## src/rtl/inv_datapath_if.sv

```systemverilog
// Control/data bundle between the inversion controller and the GF(2^M) inversion datapath.
// The controller side is the master; the datapath side is the slave.
interface inv_datapath_if #(
  parameter int unsigned M = 13
) ();
  logic         alu_o_sel;
  logic [4:0]   inv_cSignal;
  logic [M-1:0] op_in;
  logic [M-1:0] res_out;
  logic         res_valid;
  logic         busy;

  modport master (
    output alu_o_sel,
    output inv_cSignal,
    output op_in,
    input  res_out,
    input  res_valid,
    input  busy
  );

  modport slave (
    input  alu_o_sel,
    input  inv_cSignal,
    input  op_in,
    output res_out,
    output res_valid,
    output busy
  );
endinterface

```

## src/rtl/inv_datapath.sv

```systemverilog
// Itoh-Tsujii GF(2^M) inversion datapath: T/B registers, a T^(2^k) power unit and a
// MUL_LAT-deep pipelined field multiplier, sequenced by the controller's 5-bit word.
module inv_datapath #(
  parameter int unsigned    M       = 13,
  parameter logic [M-1:0]   POLY    = 13'h001B,
  parameter int unsigned    MUL_LAT = 4,
  parameter logic [4:0]     TERM    = 5'b01100
) (
  input logic           clk,
  input logic           rst,
  inv_datapath_if.slave bus
);

  // Shift-and-add multiply with reduction folded into each shift (x^M == POLY).
  function automatic logic [M-1:0] gf_mul(input logic [M-1:0] a, input logic [M-1:0] b);
    logic [M-1:0] acc;
    logic [M-1:0] sh;
    acc = '0;
    sh  = a;
    for (int i = 0; i < int'(M); i++) begin
      if (b[i]) acc = acc ^ sh;
      sh = sh[M-1] ? ((sh << 1) ^ POLY) : (sh << 1);
    end
    return acc;
  endfunction

  function automatic logic [M-1:0] gf_sq(input logic [M-1:0] a);
    return gf_mul(a, a);
  endfunction

  logic         in_sel;
  logic         in_en;
  logic         mux0_sel;
  logic [1:0]   pow_sel;

  logic [M-1:0] t_q, t_d;
  logic [M-1:0] b_q, b_d;
  // Stage 0 sits in the low M bits; the oldest product is the top slice.
  logic [MUL_LAT*M-1:0] pipe_q, pipe_d;
  logic         prev_o_q, prev_o_d;
  logic         busy_q, busy_d;
  logic         res_valid_q, res_valid_d;

  logic         start;
  logic         term_hit;
  logic [M-1:0] pow1, pow3, pow6;
  logic [M-1:0] pow_out;
  logic [M-1:0] mul_a;
  logic [M-1:0] mul_out;

  assign {in_sel, in_en, mux0_sel, pow_sel} = bus.inv_cSignal;

  always_comb begin
    pow1 = gf_sq(t_q);
    pow3 = gf_sq(gf_sq(pow1));
    pow6 = gf_sq(gf_sq(gf_sq(pow3)));
    unique case (pow_sel)
      2'b00:   pow_out = pow1;
      2'b01:   pow_out = pow3;
      default: pow_out = pow6;
    endcase
  end

  assign mul_a   = mux0_sel ? pow_out : t_q;
  assign mul_out = pipe_q[MUL_LAT*M-1 -: M];

  always_comb begin
    pipe_d = {pipe_q[(MUL_LAT-1)*M-1:0], gf_mul(mul_a, b_q)};
  end

  always_comb begin
    start       = ~prev_o_q & bus.alu_o_sel;
    term_hit    = busy_q & (bus.inv_cSignal == TERM);
    prev_o_d    = bus.alu_o_sel;
    t_d         = t_q;
    b_d         = b_q;
    if (busy_q && in_en) begin
      t_d = in_sel ? bus.op_in : mul_out;
      b_d = t_d;
    end
    // A fresh start outranks termination; the TERM register update still lands.
    busy_d      = start | (busy_q & ~term_hit);
    res_valid_d = term_hit & ~start;
  end

  always_ff @(posedge clk) begin
    if (rst) begin
      t_q         <= '0;
      b_q         <= '0;
      pipe_q      <= '0;
      prev_o_q    <= 1'b0;
      busy_q      <= 1'b0;
      res_valid_q <= 1'b0;
    end else begin
      t_q         <= t_d;
      b_q         <= b_d;
      pipe_q      <= pipe_d;
      prev_o_q    <= prev_o_d;
      busy_q      <= busy_d;
      res_valid_q <= res_valid_d;
    end
  end

  assign bus.res_out   = t_q;
  assign bus.res_valid = res_valid_q;
  assign bus.busy      = busy_q;

endmodule

```

## src/flat_wrapper.sv

```systemverilog
// flat-port wrapper written by rule: the top's interface ports become plain ports
module inv_datapath_flat 
#(
  parameter int unsigned    M       = 13,
  parameter logic [M-1:0]   POLY    = 13'h001B,
  parameter int unsigned    MUL_LAT = 4,
  parameter logic [4:0]     TERM    = 5'b01100
)
  (clk, rst, bus_alu_o_sel, bus_inv_cSignal, bus_op_in, bus_res_out, bus_res_valid, bus_busy);
  inv_datapath_if #(.M(M)) bus_i ();
  input logic clk;
  input logic rst;
  input wire logic [$bits(bus_i.alu_o_sel)-1:0] bus_alu_o_sel;
  input wire logic [$bits(bus_i.inv_cSignal)-1:0] bus_inv_cSignal;
  input wire logic [$bits(bus_i.op_in)-1:0] bus_op_in;
  output wire logic [$bits(bus_i.res_out)-1:0] bus_res_out;
  output wire logic [$bits(bus_i.res_valid)-1:0] bus_res_valid;
  output wire logic [$bits(bus_i.busy)-1:0] bus_busy;
  assign bus_i.alu_o_sel = bus_alu_o_sel;
  assign bus_i.inv_cSignal = bus_inv_cSignal;
  assign bus_i.op_in = bus_op_in;
  assign bus_res_out = bus_i.res_out;
  assign bus_res_valid = bus_i.res_valid;
  assign bus_busy = bus_i.busy;
  inv_datapath #(.M(M), .POLY(POLY), .MUL_LAT(MUL_LAT), .TERM(TERM)) u_core (.clk(clk), .rst(rst), .bus(bus_i));
endmodule
```

## config.mk

```make
export PLATFORM = asap7
export DESIGN_NAME = inv_datapath_flat
export DESIGN_NICKNAME = d
export VERILOG_FILES = /design/src/rtl/inv_datapath_if.sv /design/src/rtl/inv_datapath.sv /design/src/flat_wrapper.sv
export SDC_FILE = /design/constraint.sdc
export NUM_CORES = 1
export LEC_CHECK = 0
export BUFFER_PORTS_ARGS = -buffer_cell BUFx2_ASAP7_75t_R
export CORE_MARGIN = 3
export CORE_UTILIZATION = 59
export CORNER = BC
export DETAILED_ROUTE_END_ITERATION = 10
export PLACE_DENSITY = 0.85
export SETUP_SLACK_MARGIN = 15.0
export SLEW_MARGIN = 0
export SYNTH_ARGS = -nofsm -noshare
export SYNTH_HDL_FRONTEND = slang
export SYNTH_SLANG_ARGS = --single-unit
```

## constraint.sdc

```tcl
# times in ps, capacitances in fF
create_clock -name clk -period 1270 [get_ports clk]
set_clock_uncertainty 10 [all_clocks]
set_input_delay 127 -clock clk [delete_from_list [all_inputs] [get_ports clk]]
set_output_delay 127 -clock clk [all_outputs]
set_load 0.5 [all_outputs]
```

# Yosys cells after proc, flatten, opt, wreduce, memory -nomap -nowiden
# Cells that the tools add are included.
dict set report word_totals {
  register_bits 68
  latch_bits 0
  ram_bits 0
  mem_bits_ro 0
  out_inout_bits 15
  mem_count 0
}
dict set report op_classes {
  n_addsub 0
  multipliers 0
  n_div 0
  order_cmp 0
  eq_ne 2
  shifts 0
  mux 178
  bitwise_logic 176
  reduce_logical 2
}
# operator count
set ops {}
lappend ops {{two-way mux 13 bit} 93}
lappend ops {{XOR 13 bit} 84}
lappend ops {{two-way mux 5 bit} 84}
lappend ops {{inverter 4 bit} 84}
lappend ops {{case mux 13 bit (2 select lines)} 1}
lappend ops {{== test 5 x 4 -> 1 bit (second input constant)} 1}
lappend ops {{bitwise AND 1 bit} 4}
lappend ops {{inverter 1 bit} 3}
lappend ops {{== test 2 x 1 -> 1 bit (second input constant)} 1}
lappend ops {{logical NOT 2 bit} 1}
lappend ops {{logical AND 1 bit} 1}
lappend ops {{OR 1 bit} 1}

# Logic depth before layout (Yosys ltp)
# Gate-level depths: netlist of run 1.
dict set report logic_depth {
  ltp_word 184
  ltp_mapped 59
}

# Worst setup path after synthesis of run 1
# OpenSTA, ideal clock, no wires.
dict set report synth_path {
  path_kind {reg-to-reg}
  startpoint {register u_core.b_q[12]}
  endpoint {register u_core.pipe_q[4]}
  setup_time_ps 15.0
  arrival_ps 1306.4
  slack_ps -61.4
  path_stages_with_launch 54
  path_buffers 3
  period_less_slack_ps 1331.4
  path_cell_list {DFFHQNx1 -> BUFx6f -> XNOR2x1 -> XNOR2x2 -> NOR2x1 -> XNOR2x1 -> XNOR2x1 -> XNOR2x2 -> XNOR2x1 -> XNOR2x2 -> AO21x1 -> OA211x2 -> OA21x2 -> OR3x1 -> AO21x2 -> AO21x2 -> BUFx6f -> AO21x1 -> [... 18 more ...] -> XOR2x2 -> XNOR2x2 -> XNOR2x2 -> XNOR2x2 -> AND2x2 -> OA21x2 -> OA21x2 -> OR3x1 -> AND3x1 -> OAI22x1 -> XOR2x2 -> XNOR2x2 -> AND2x2 -> XNOR2x1 -> OR3x4 -> NAND3x1 -> AND3x1 -> OA21x2}
}
dict set report synth_between {
  elab_chain_cells 180
  word_cells_on_any_way 335
  classes_between {mux: 173; bitwise: 162}
}
# item line_no
set synth_lines {}
lappend synth_lines {{from (decl)} inv_datapath.sv:37} ;# logic [M-1:0] b_q, b_d;
lappend synth_lines {{from (signal assigned)} inv_datapath.sv:89} ;# b_q <= '0;
lappend synth_lines {{from (signal assigned)} inv_datapath.sv:96} ;# b_q <= b_d;
lappend synth_lines {{two-way mux 5 bit / two-way mux 13 bit (equally long branches)} --}
lappend synth_lines {{XOR 13 bit} --}
lappend synth_lines {{two-way mux 13 bit} --}
lappend synth_lines {{XOR 13 bit} --}
lappend synth_lines {{two-way mux 13 bit} --}
lappend synth_lines {{XOR 13 bit} --}
lappend synth_lines {{two-way mux 13 bit} --}
lappend synth_lines {{XOR 13 bit} --}
lappend synth_lines {{[... 164 more ...]} --}
lappend synth_lines {{XOR 13 bit} --}
lappend synth_lines {{two-way mux 13 bit} --}
lappend synth_lines {{XOR 13 bit} --}
lappend synth_lines {{two-way mux 13 bit} --}
lappend synth_lines {{XOR 13 bit} --}
lappend synth_lines {{two-way mux 13 bit} --}
lappend synth_lines {{XOR 13 bit} --}
lappend synth_lines {{two-way mux 13 bit *} inv_datapath.sv:21} ;# if (b[i]) acc = acc ^ sh;
lappend synth_lines {{to (signal assigned)} inv_datapath.sv:97} ;# pipe_q <= pipe_d;
lappend synth_lines {{to (decl)} inv_datapath.sv:39} ;# logic [MUL_LAT*M-1:0] pipe_q, pipe_d;
# Mark *: on every way between the ends. The rest lies on a longest branch, timed or not.
# A chain may end at the register's enable or synchronous reset.

# Final worst setup path of run 1
dict set report layout_path {
  startpoint {register u_core.b_q[12]}
  endpoint {register u_core.pipe_q[5]}
}
dict set report layout_between {
  elab_chain_cells 179
  word_cells_on_any_way 333
  classes_between {mux: 172; bitwise: 161}
}
# item line_no
set layout_lines {}
lappend layout_lines {{two-way mux 5 bit / two-way mux 13 bit (equally long branches)} --}
lappend layout_lines {{XOR 13 bit} --}
lappend layout_lines {{two-way mux 13 bit} --}
lappend layout_lines {{XOR 13 bit} --}
lappend layout_lines {{two-way mux 13 bit} --}
lappend layout_lines {{XOR 13 bit} --}
lappend layout_lines {{two-way mux 13 bit} --}
lappend layout_lines {{XOR 13 bit} --}
lappend layout_lines {{[... 163 more ...]} --}
lappend layout_lines {{XOR 13 bit} --}
lappend layout_lines {{two-way mux 13 bit} --}
lappend layout_lines {{XOR 13 bit} --}
lappend layout_lines {{two-way mux 13 bit} --}
lappend layout_lines {{XOR 13 bit} --}
lappend layout_lines {{two-way mux 13 bit} --}
lappend layout_lines {{XOR 13 bit} --}
lappend layout_lines {{two-way mux 13 bit *} inv_datapath.sv:21}
# Marks and branches as above.

==> out/metrics.cfg, run 1 <==
[status]
status = finished, violations left
violations = setup timing

[cts]
clkTransAtPathRegs_ps = 13
cts_sinks = 68
cts_hold_buf = 0
cts_tree = built
worstSkewPairLatency_ps = 41
clockRootBuffer = BUFx8
clockBufferDepth = 2
numCtsBuffers = 9
cts.htree.levels = 3

[floorplan]
fp.dieH_microns = 30.5
dieArea_sq_um = 931
coreArea_sq_um = 588
start_util_pct = 60.3
ios = 36
core.rowCount = 89
dieWidth_microns = 30.5

[placed_design]
io_buffers = 35
gp_congestion = 0.651
dp_hpwl_microns = 7320
placedCellCount = 3493

[final_layout]
final_util_pct = 70.4
drive_gt1_share_pct = 64.0
layout_common_cells = XNOR2x2, BUFx3, AND2x2
nFillCells = 2280
nets = 3429
final_common_cell = XNOR2x2
stdcell_count = 3591
areaGrowthSynthToFinish_pct = 16.8
diodes = 0

[worst_setup_path]
cp_max_fo = 6
end_kind = flip-flop
reg2reg_from = u_core.b_q[12]$_SDFFE_PP0P_
worstSetupPathType = reg2reg
reg2reg_slack_ps = -66
cp_slowest_cell = DFFHQNx2
start_kind = flip-flop
reg2reg_to = u_core.pipe_q[5]$_SDFF_PP0_
cp_data_required_time_ps = 1293
slowest_delay_ps = 52
worstRegToRegCells = 55
critPathMostFrequentCell = XNOR2x2
crit_arrival_ps = 1359

[route]
vias = 29200
routed_wl_microns = 9490
antenna_left = 0
drcViolationCount = 0
drt-initial-drc-count = 629
post_drt_wl_per_cell_microns = 2.64
first_pass_iters = 4
vias_per_cell = 8.14

[global_routing]
first_global_vias = 26800
grt_usage_pct = 11.5
grt_max_degree = 55
grt_pass1_wl_microns = 14200
overflow = 0

[synth]
synth_area_per_cell_sq_um = 0.125
yosys_most_used_dff = DFFHQNx1
ys_types = 55
synth.largest_area_cell = XNOR2x2
ys_warn_count = 1
synth.area.top_cells = XNOR2x2, AND2x2, XNOR2x1
netlist_instances = 2842
syn_area_sq_um = 354
yosysSeqAreaShare_pct = 5.60
syn_nets = 2863
async_flop_share_pct = 0
synth-seq-cells = 68
synth_top_area_share_pct = 31.0

[hold_path]
hp-class = reg2reg
hold_end = u_core.pipe_q[18]$_SDFF_PP0_
hold_depth = 1
min_from = u_core.pipe_q[5]$_SDFF_PP0_

[sta]
slew_headroom_pct = 26.7
rsz0062_at_grt = yes
clock.fmax_mhz = 749
drv_slew = 0
hold_violations = 0
worstMarginPinSlew_ps = 234
finalCritPeriodShare_pct = 105
fin_crit_ps = 1336
setup_slack_ps = -65.7
setup_violations = 13

[flow_run]
max-cap-violations = 0

[routing by layer]
layer  global-route usage, %  wire (microns)  vias up
M1                         -               -    10500
M2                      24.2            2830    15900
M3                      26.7            5160     2484
M4                      1.81            1180      287
M5                      2.20             311        4
M6                         0               5        0
M7                         0               0        -
[area by class of cell]
type                       count  area, sq um  area share [%]
clock buffer                  11         2.25           0.543
inverter                      66         3.08           0.744
tap                          178         5.19            1.25
clock inverter                 5        0.481           0.116
sequential                    68         19.9            4.81
timing repair buffer         723         67.6            16.3
multi-input combinational   2540          315            76.2
[worst max-delay path: cells and delay by family (launching register included)]
| kind | cells | cell delay (ps) |
|---|---|---|
| xor+xnor | 29 | 694 |
| simple gates | 13 | 290 |
| flops | 1 | 52 |
| buf+inv | 6 | 106 |
| compound gates | 7 | 154 |
[cell usage after synthesis, types with 19 or more instances]
master,count
AND4x1,22
AND3x1,125
OR3x1,105
NAND2x1,135
BUFx3,25
INVx1,61
BUFx6f,36
OR4x1,21
AO21x1,170
BUFx4f,19
AOI21x1,46
XOR2x2,77
NOR2x1,159
AOI22x1,22
XNOR2x1,122
BUFx2,66
OA211x2,87
OAI21x1,51
OR2x2,33
AND2x2,329
NAND3x1,39
NOR3x1,25
AO211x2,20
BUFx8,21
XNOR2x2,684
DFFHQNx1,68
AOI211x1,39
OA21x2,111
[stage by stage]
stage                     setup TNS (ps)  worst slack (ps)  hold slack, ps  area [sq um]
final                               -772             -65.7            22.0           414
after detailed placement            -850             -76.7            23.3           401
after global routing               -1006             -86.4            23.2           414
after global placement              -709             -66.6            23.1           401
after CTS                           -479             -43.6            22.4           412
after floorplan                     -383             -50.6            22.8           355
[timing repair]
| action | CTS | global route |
|---|---|---|
| gates resized for setup | 51 | 15 |
| setup buffers | 62 | 15 |
| pin swaps | 151 | 104 |
| cloned | 3 | 2 |
| setup endpoints to repair | 13 | 13 |
[worst max-delay path by stage]
stage	startpoint	end	slack [ps]	cells after the start
after floorplan	u_core.b_q[12]$_SDFFE_PP0P_	u_core.pipe_q[4]$_SDFF_PP0_	-51	53
after global placement	u_core.b_q[7]$_SDFFE_PP0P_	u_core.pipe_q[4]$_SDFF_PP0_	-67	51
after detailed placement	u_core.b_q[7]$_SDFFE_PP0P_	u_core.pipe_q[4]$_SDFF_PP0_	-77	53
after CTS	u_core.b_q[12]$_SDFFE_PP0P_	u_core.pipe_q[3]$_SDFF_PP0_	-44	57
after global routing	u_core.b_q[12]$_SDFFE_PP0P_	u_core.pipe_q[3]$_SDFF_PP0_	-86	55
final	u_core.b_q[12]$_SDFFE_PP0P_	u_core.pipe_q[5]$_SDFF_PP0_	-66	55
[registers in the layout, indices dropped and copies added, names as in the netlist]
register and count:
u_core.bus.busy 1, u_core.prev_o_q 1, u_core.bus.res_valid 1, u_core.b_q 13, u_core.pipe_q 52
[cells by family (layout without fill, tap and decap cells)]
group / count (synthesis) / count (layout) / share of synthesized area (%)
compound gates: 614 / 615 / 20.2
xor+xnor: 884 / 884 / 40.5
flops: 68 / 68 / 5.60
buf+inv: 235 / 805 / 6.05
simple gates: 1041 / 1041 / 27.7
Power of run 1 is left out: the tool's default activity adds up to more than one toggle a clock period on the data nets, which glitch-free logic cannot reach.
==> run 2, diff against run 1 <==
--- a/config.mk
+++ b/config.mk
@@ -5,13 +5,14 @@
 export SDC_FILE = /design/constraint.sdc
 export NUM_CORES = 1
 export LEC_CHECK = 0
+export ABC_AREA = 1
 export BUFFER_PORTS_ARGS = -buffer_cell BUFx2_ASAP7_75t_R
 export CORE_MARGIN = 3
-export CORE_UTILIZATION = 59
+export CORE_UTILIZATION = 60
 export CORNER = BC
 export DETAILED_ROUTE_END_ITERATION = 10
-export PLACE_DENSITY = 0.85
-export SETUP_SLACK_MARGIN = 15.0
+export PLACE_DENSITY = 0.86
+export SETUP_SLACK_MARGIN = 50.0
 export SLEW_MARGIN = 0
 export SYNTH_ARGS = -nofsm -noshare
 export SYNTH_HDL_FRONTEND = slang
==> out/metrics.cfg, run 2 <==
[worst_setup_path]
cp_slowest_cell = DFFHQNx1
worstSetupPathType = reg2reg
reg2reg_to = u_core.pipe_q[4]$_SDFF_PP0_
end_kind = flip-flop
worstRegToRegCells = 74
endpoint = u_core.pipe_q[4]$_SDFF_PP0_
critPathMostFrequentCell = NAND2x1
reg2reg_from = u_core.b_q[11]$_SDFFE_PP0P_
cp_data_required_time_ps = 1289
reg2reg_slack_ps = -196
start_kind = flip-flop
path_buf_inv = 15
crit_start = u_core.b_q[11]$_SDFFE_PP0P_
path_depth = 74
critPathTopFamily = simple AND/OR/NAND/NOR gates
cp_max_fo = 10
crit_arrival_ps = 1485
slowest_delay_ps = 44

[status]
status = finished, violations left
violations = setup timing

[synth]
yosysMostFrequentCell = NAND2x1
syn_area_sq_um = 553
synth_commonest_cells = NAND2x1, NOR2x1, XOR2x2, AOI21x1, OAI21x1
syn_nets = 4853
synth.largest_area_cell = XOR2x2
netlist_instances = 4832
yosysSeqAreaShare_pct = 3.59
synth.area.top_cells = XOR2x2, NAND2x1, NOR2x1
ys_types = 34
ys_warn_count = 1
synth-seq-cells = 68
synth_area_per_cell_sq_um = 0.114
async_flop_share_pct = 0
synth_top_area_share_pct = 20.9
yosys_most_used_dff = DFFHQNx1

[floorplan]
start_util_pct = 60.9
fp.dieH_microns = 36.4
coreArea_sq_um = 908
ios = 36
core.rowCount = 111
dieWidth_microns = 36.4
dieArea_sq_um = 1320

[route]
drt-initial-drc-count = 999
m4_length_microns = 3110
vias_per_cell = 8.63
antenna_left = 0
m3_length_microns = 11700
drcViolationCount = 0
top_layer = M7
first_pass_iters = 7
vias = 57500
post_drt_wl_per_cell_microns = 3.40
wl_m2_microns = 5240
routed_wl_microns = 22700

[global_routing]
grt_pass1_wl_microns = 29100
first_global_vias = 51200
overflow = 0
grt_usage_pct = 17.4
grt_max_degree = 46

[final_layout]
nets = 6403
final_common_cell = BUFx3
largest_register = u_core.pipe_q
largest_reg_flops = 52
areaGrowthSynthToFinish_pct = 30.5
drive_gt1_share_pct = 47.3
diodes = 0
layout_common_cells = BUFx3, NAND2x1, NOR2x1
reg_top3 = u_core.pipe_q (52), u_core.b_q (13)

[placed_design]
io_buffers = 35
gp_congestion = 0.660
dp_hpwl_microns = 13900

[cts]
numCtsBuffers = 9
cts_tree = built
cts.htree.levels = 3
clkTransAtPathRegs_ps = 13
clockBufferDepth = 2
worstSkewPairLatency_ps = 44
clockRootBuffer = BUFx8
cts_sinks = 68

[sta]
worstMarginPinSlew_ps = 255
hold_ws_ps = 22.5
clock.fmax_mhz = 682
fin_crit_ps = 1466
finalCritPeriodShare_pct = 115
setup_violations = 13
slew_headroom_pct = 20.3
hold_violations = 0
setup_slack_ps = -196
rsz0062_at_grt = yes
drv_slew = 0

[hold_path]
hp-class = reg2reg

[flow_run]
max-cap-violations = 0

-- run 2: cell families (layout without fill, tap and decap cells) --
kind of cell	Yosys count	count (layout)	share of synthesized area [%]
buf+inv	487	2040	5.33
compound gates	1277	1277	26.6
flops	68	68	3.59
simple gates	2067	2067	37.4
xor+xnor	933	935	27.1
-- run 2: final cells by class --
class                           instances  area, sq um
Fill cell                            2632          187
Inverter                              330         15.4
Multi-Input combinational cell       4279          513
Clock buffer                           12         2.11
Timing Repair Buffer                 1694          162
Clock inverter                          4        0.365
Tap cell                              278         8.11
Sequential cell                        68         19.8
-- run 2: routing by layer --
metal	vias to the layer above	track usage, %
M2	29800	30.6
M7	-	0.206
M6	51	0.0507
M3	6866	40.4
M5	86	8.07
M4	2053	4.22
M1	18700	-
-- run 2: repair_timing --
item                       4_1_cts  5_1_grt
setup endpoints to repair       13       13
resized for setup              115       55
pin swaps                      190      158
cloned                           2        0
hold buffers                     0        0
setup buffers                  150      124
-- run 2: worst min-delay path by stage --
stage	from	endpoint	slack (ps)	depth (start not counted)
floorplan	u_core.pipe_q[8]$_SDFF_PP0_	u_core.pipe_q[21]$_SDFF_PP0_	23	1
detailed placement	u_core.pipe_q[36]$_SDFF_PP0_	u_core.pipe_q[49]$_SDFF_PP0_	23	1
finish	u_core.pipe_q[20]$_SDFF_PP0_	u_core.pipe_q[33]$_SDFF_PP0_	22	1
global placement	u_core.pipe_q[33]$_SDFF_PP0_	u_core.pipe_q[46]$_SDFF_PP0_	23	1
global route	u_core.pipe_q[18]$_SDFF_PP0_	u_core.pipe_q[31]$_SDFF_PP0_	23	1
CTS	u_core.pipe_q[20]$_SDFF_PP0_	u_core.pipe_q[33]$_SDFF_PP0_	23	1
-- run 2: per-stage QoR --
stage,std cells,setup WS [ps],setup TNS [ps],instance area [sq um],util (%)
after floorplan,4832,-84.9,-936,555,-
after global placement,6373,-77.9,-947,683,75.3
after detailed placement,6373,-106,-1303,683,75.3
after CTS,6541,-86.4,-1068,706,77.8
after global routing,6665,-204,-2520,721,79.4
final,6665,-196,-2447,721,79.4
Power of run 2 is left out for the same reason.
==> run 3, diff against run 2 <==
--- a/config.mk
+++ b/config.mk
@@ -7,11 +7,13 @@
 export LEC_CHECK = 0
 export ABC_AREA = 1
 export BUFFER_PORTS_ARGS = -buffer_cell BUFx2_ASAP7_75t_R
+export CELL_PAD_IN_SITES_DETAIL_PLACEMENT = 0
+export CELL_PAD_IN_SITES_GLOBAL_PLACEMENT = 1
 export CORE_MARGIN = 3
-export CORE_UTILIZATION = 60
+export CORE_UTILIZATION = 47
 export CORNER = BC
 export DETAILED_ROUTE_END_ITERATION = 10
-export PLACE_DENSITY = 0.86
+export PLACE_DENSITY = 0.85
 export SETUP_SLACK_MARGIN = 50.0
 export SLEW_MARGIN = 0
 export SYNTH_ARGS = -nofsm -noshare
==> out/metrics.cfg, run 3 (synthesized netlist as in run 2, its figures left out) <==
[global_routing]
grt_max_degree = 46
overflow = 0
grt_pass1_wl_microns = 23200
first_global_vias = 43500
grt_usage_pct = 11.1

[worst_setup_path]
cp_max_fo = 8
cp_data_required_time_ps = 1292
end_kind = flip-flop
worstSetupPathType = reg2reg
reg2reg_from = u_core.b_q[11]$_SDFFE_PP0P_
critPathMostFrequentCell = XOR2x2
worstRegToRegCells = 69
reg2reg_slack_ps = -89
cp_slowest_cell = DFFHQNx2
reg2reg_to = u_core.pipe_q[7]$_SDFF_PP0_
endpoint = u_core.pipe_q[7]$_SDFF_PP0_
start_kind = flip-flop
slowest_delay_ps = 51
crit_arrival_ps = 1381
crit_start = u_core.b_q[11]$_SDFFE_PP0P_

[final_layout]
final_common_cell = BUFx3
nFillCells = 5765
regArea_sq_um = 19.9
areaGrowthSynthToFinish_pct = 30.5
nets = 6369
multi_input_area_sq_um = 514
reg_top3 = u_core.pipe_q (52), u_core.b_q (13)
drive_gt1_share_pct = 47.3
largest_reg_flops = 52
layout_common_cells = BUFx3, NOR2x1, NAND2x1
largest_register = u_core.pipe_q
diodes = 0

[sta]
finalCritPeriodShare_pct = 107
drv_slew = 0
fin_crit_ps = 1359
slew_headroom_pct = 42.5
setup_slack_ps = -88.6
worstMarginPinSlew_ps = 184
clock.fmax_mhz = 736
hold_violations = 0
setup_violations = 13
rsz0062_at_grt = yes

[route]
wl_m2_microns = 5230
m4_length_microns = 1590
antenna_left = 0
vias = 47700
top_layer = M5
m3_length_microns = 8360
routed_wl_microns = 15500
drcViolationCount = 0
vias_per_cell = 7.16
first_pass_iters = 4
drt-initial-drc-count = 537
post_drt_wl_per_cell_microns = 2.33

[floorplan]
coreArea_sq_um = 1160
dieArea_sq_um = 1620
core.rowCount = 126
fp.dieH_microns = 40.3
start_util_pct = 47.5
dieWidth_microns = 40.3
ios = 36

[hold_path]
min_from = u_core.pipe_q[22]$_SDFF_PP0_
hp-class = reg2reg

[placed_design]
io_buffers = 35
dp_slack_ps = -106
gp_congestion = 0.643
dp_hpwl_microns = 13300

[cts]
cts_hold_buf = 0
clkTransAtPathRegs_ps = 13
worstSkewPairLatency_ps = 42
clockRootBuffer = BUFx8
clockBufferDepth = 2
cts.htree.levels = 3
cts_tree = built
cts_sinks = 68
numCtsBuffers = 9

[status]
status = finished, violations left
violations = setup timing

[flow_run]
max-cap-violations = 0

==> run 3: worst min-delay path by stage <==
stage | cells after the start | slack, ps | to
after CTS | 1 | 22 | u_core.pipe_q[35]$_SDFF_PP0_
after floorplan | 1 | 23 | u_core.pipe_q[21]$_SDFF_PP0_
after detailed placement | 1 | 23 | u_core.pipe_q[38]$_SDFF_PP0_
after global placement | 1 | 23 | u_core.pipe_q[41]$_SDFF_PP0_
after global routing | 1 | 22 | u_core.pipe_q[37]$_SDFF_PP0_
final | 1 | 21 | u_core.pipe_q[35]$_SDFF_PP0_
==> run 3: repair_timing <==
item                                    CTS  global route
setup buffers                           145            95
pin swaps                               254           127
resized for setup                       156            66
endpoints found under the setup margin   13            13
gates cloned                              6             0
==> run 3: routing by layer <==
layer  GRT usage (%)  up-vias
M1                 -    18600
M5              1.51        0
M2              24.5    26300
M7                 0        -
M3              25.5     2652
M6                 0        0
M4              1.46      226
==> run 3: critical path: cells and delay by family, from the launching register on <==
kind                      cells  cell delay (ps)
buffers and inverters        12              189
AOI/OAI and AO/OA            17              250
DFF                           1               51
xor gates and xnor gates     16              481
and+or+nand+nor              24              334
==> run 3: area by class of cell <==
cell class	count	area share, %
tap	316	1.28
clock buffer	13	0.388
sequential	68	2.75
clock inverter	3	0.0748
timing repair buffer	1659	22.1
multi-input combinational	4280	71.3
inverter	330	2.13
==> run 3: through the flow <==
step                instance area, sq um  cells  utilization (%)  setup TNS [ps]  hold WS (ps)
floorplan                            555   4832                -            -936          22.8
global route                         721   6669             61.9           -1478          21.9
CTS                                  709   6574             60.8            -830          21.7
global placement                     683   6407             58.6           -1169          23.0
finish                               721   6669             61.9           -1087          21.4
detailed placement                   683   6407             58.6           -1297          23.0
Power of run 3 is left out for the same reason.
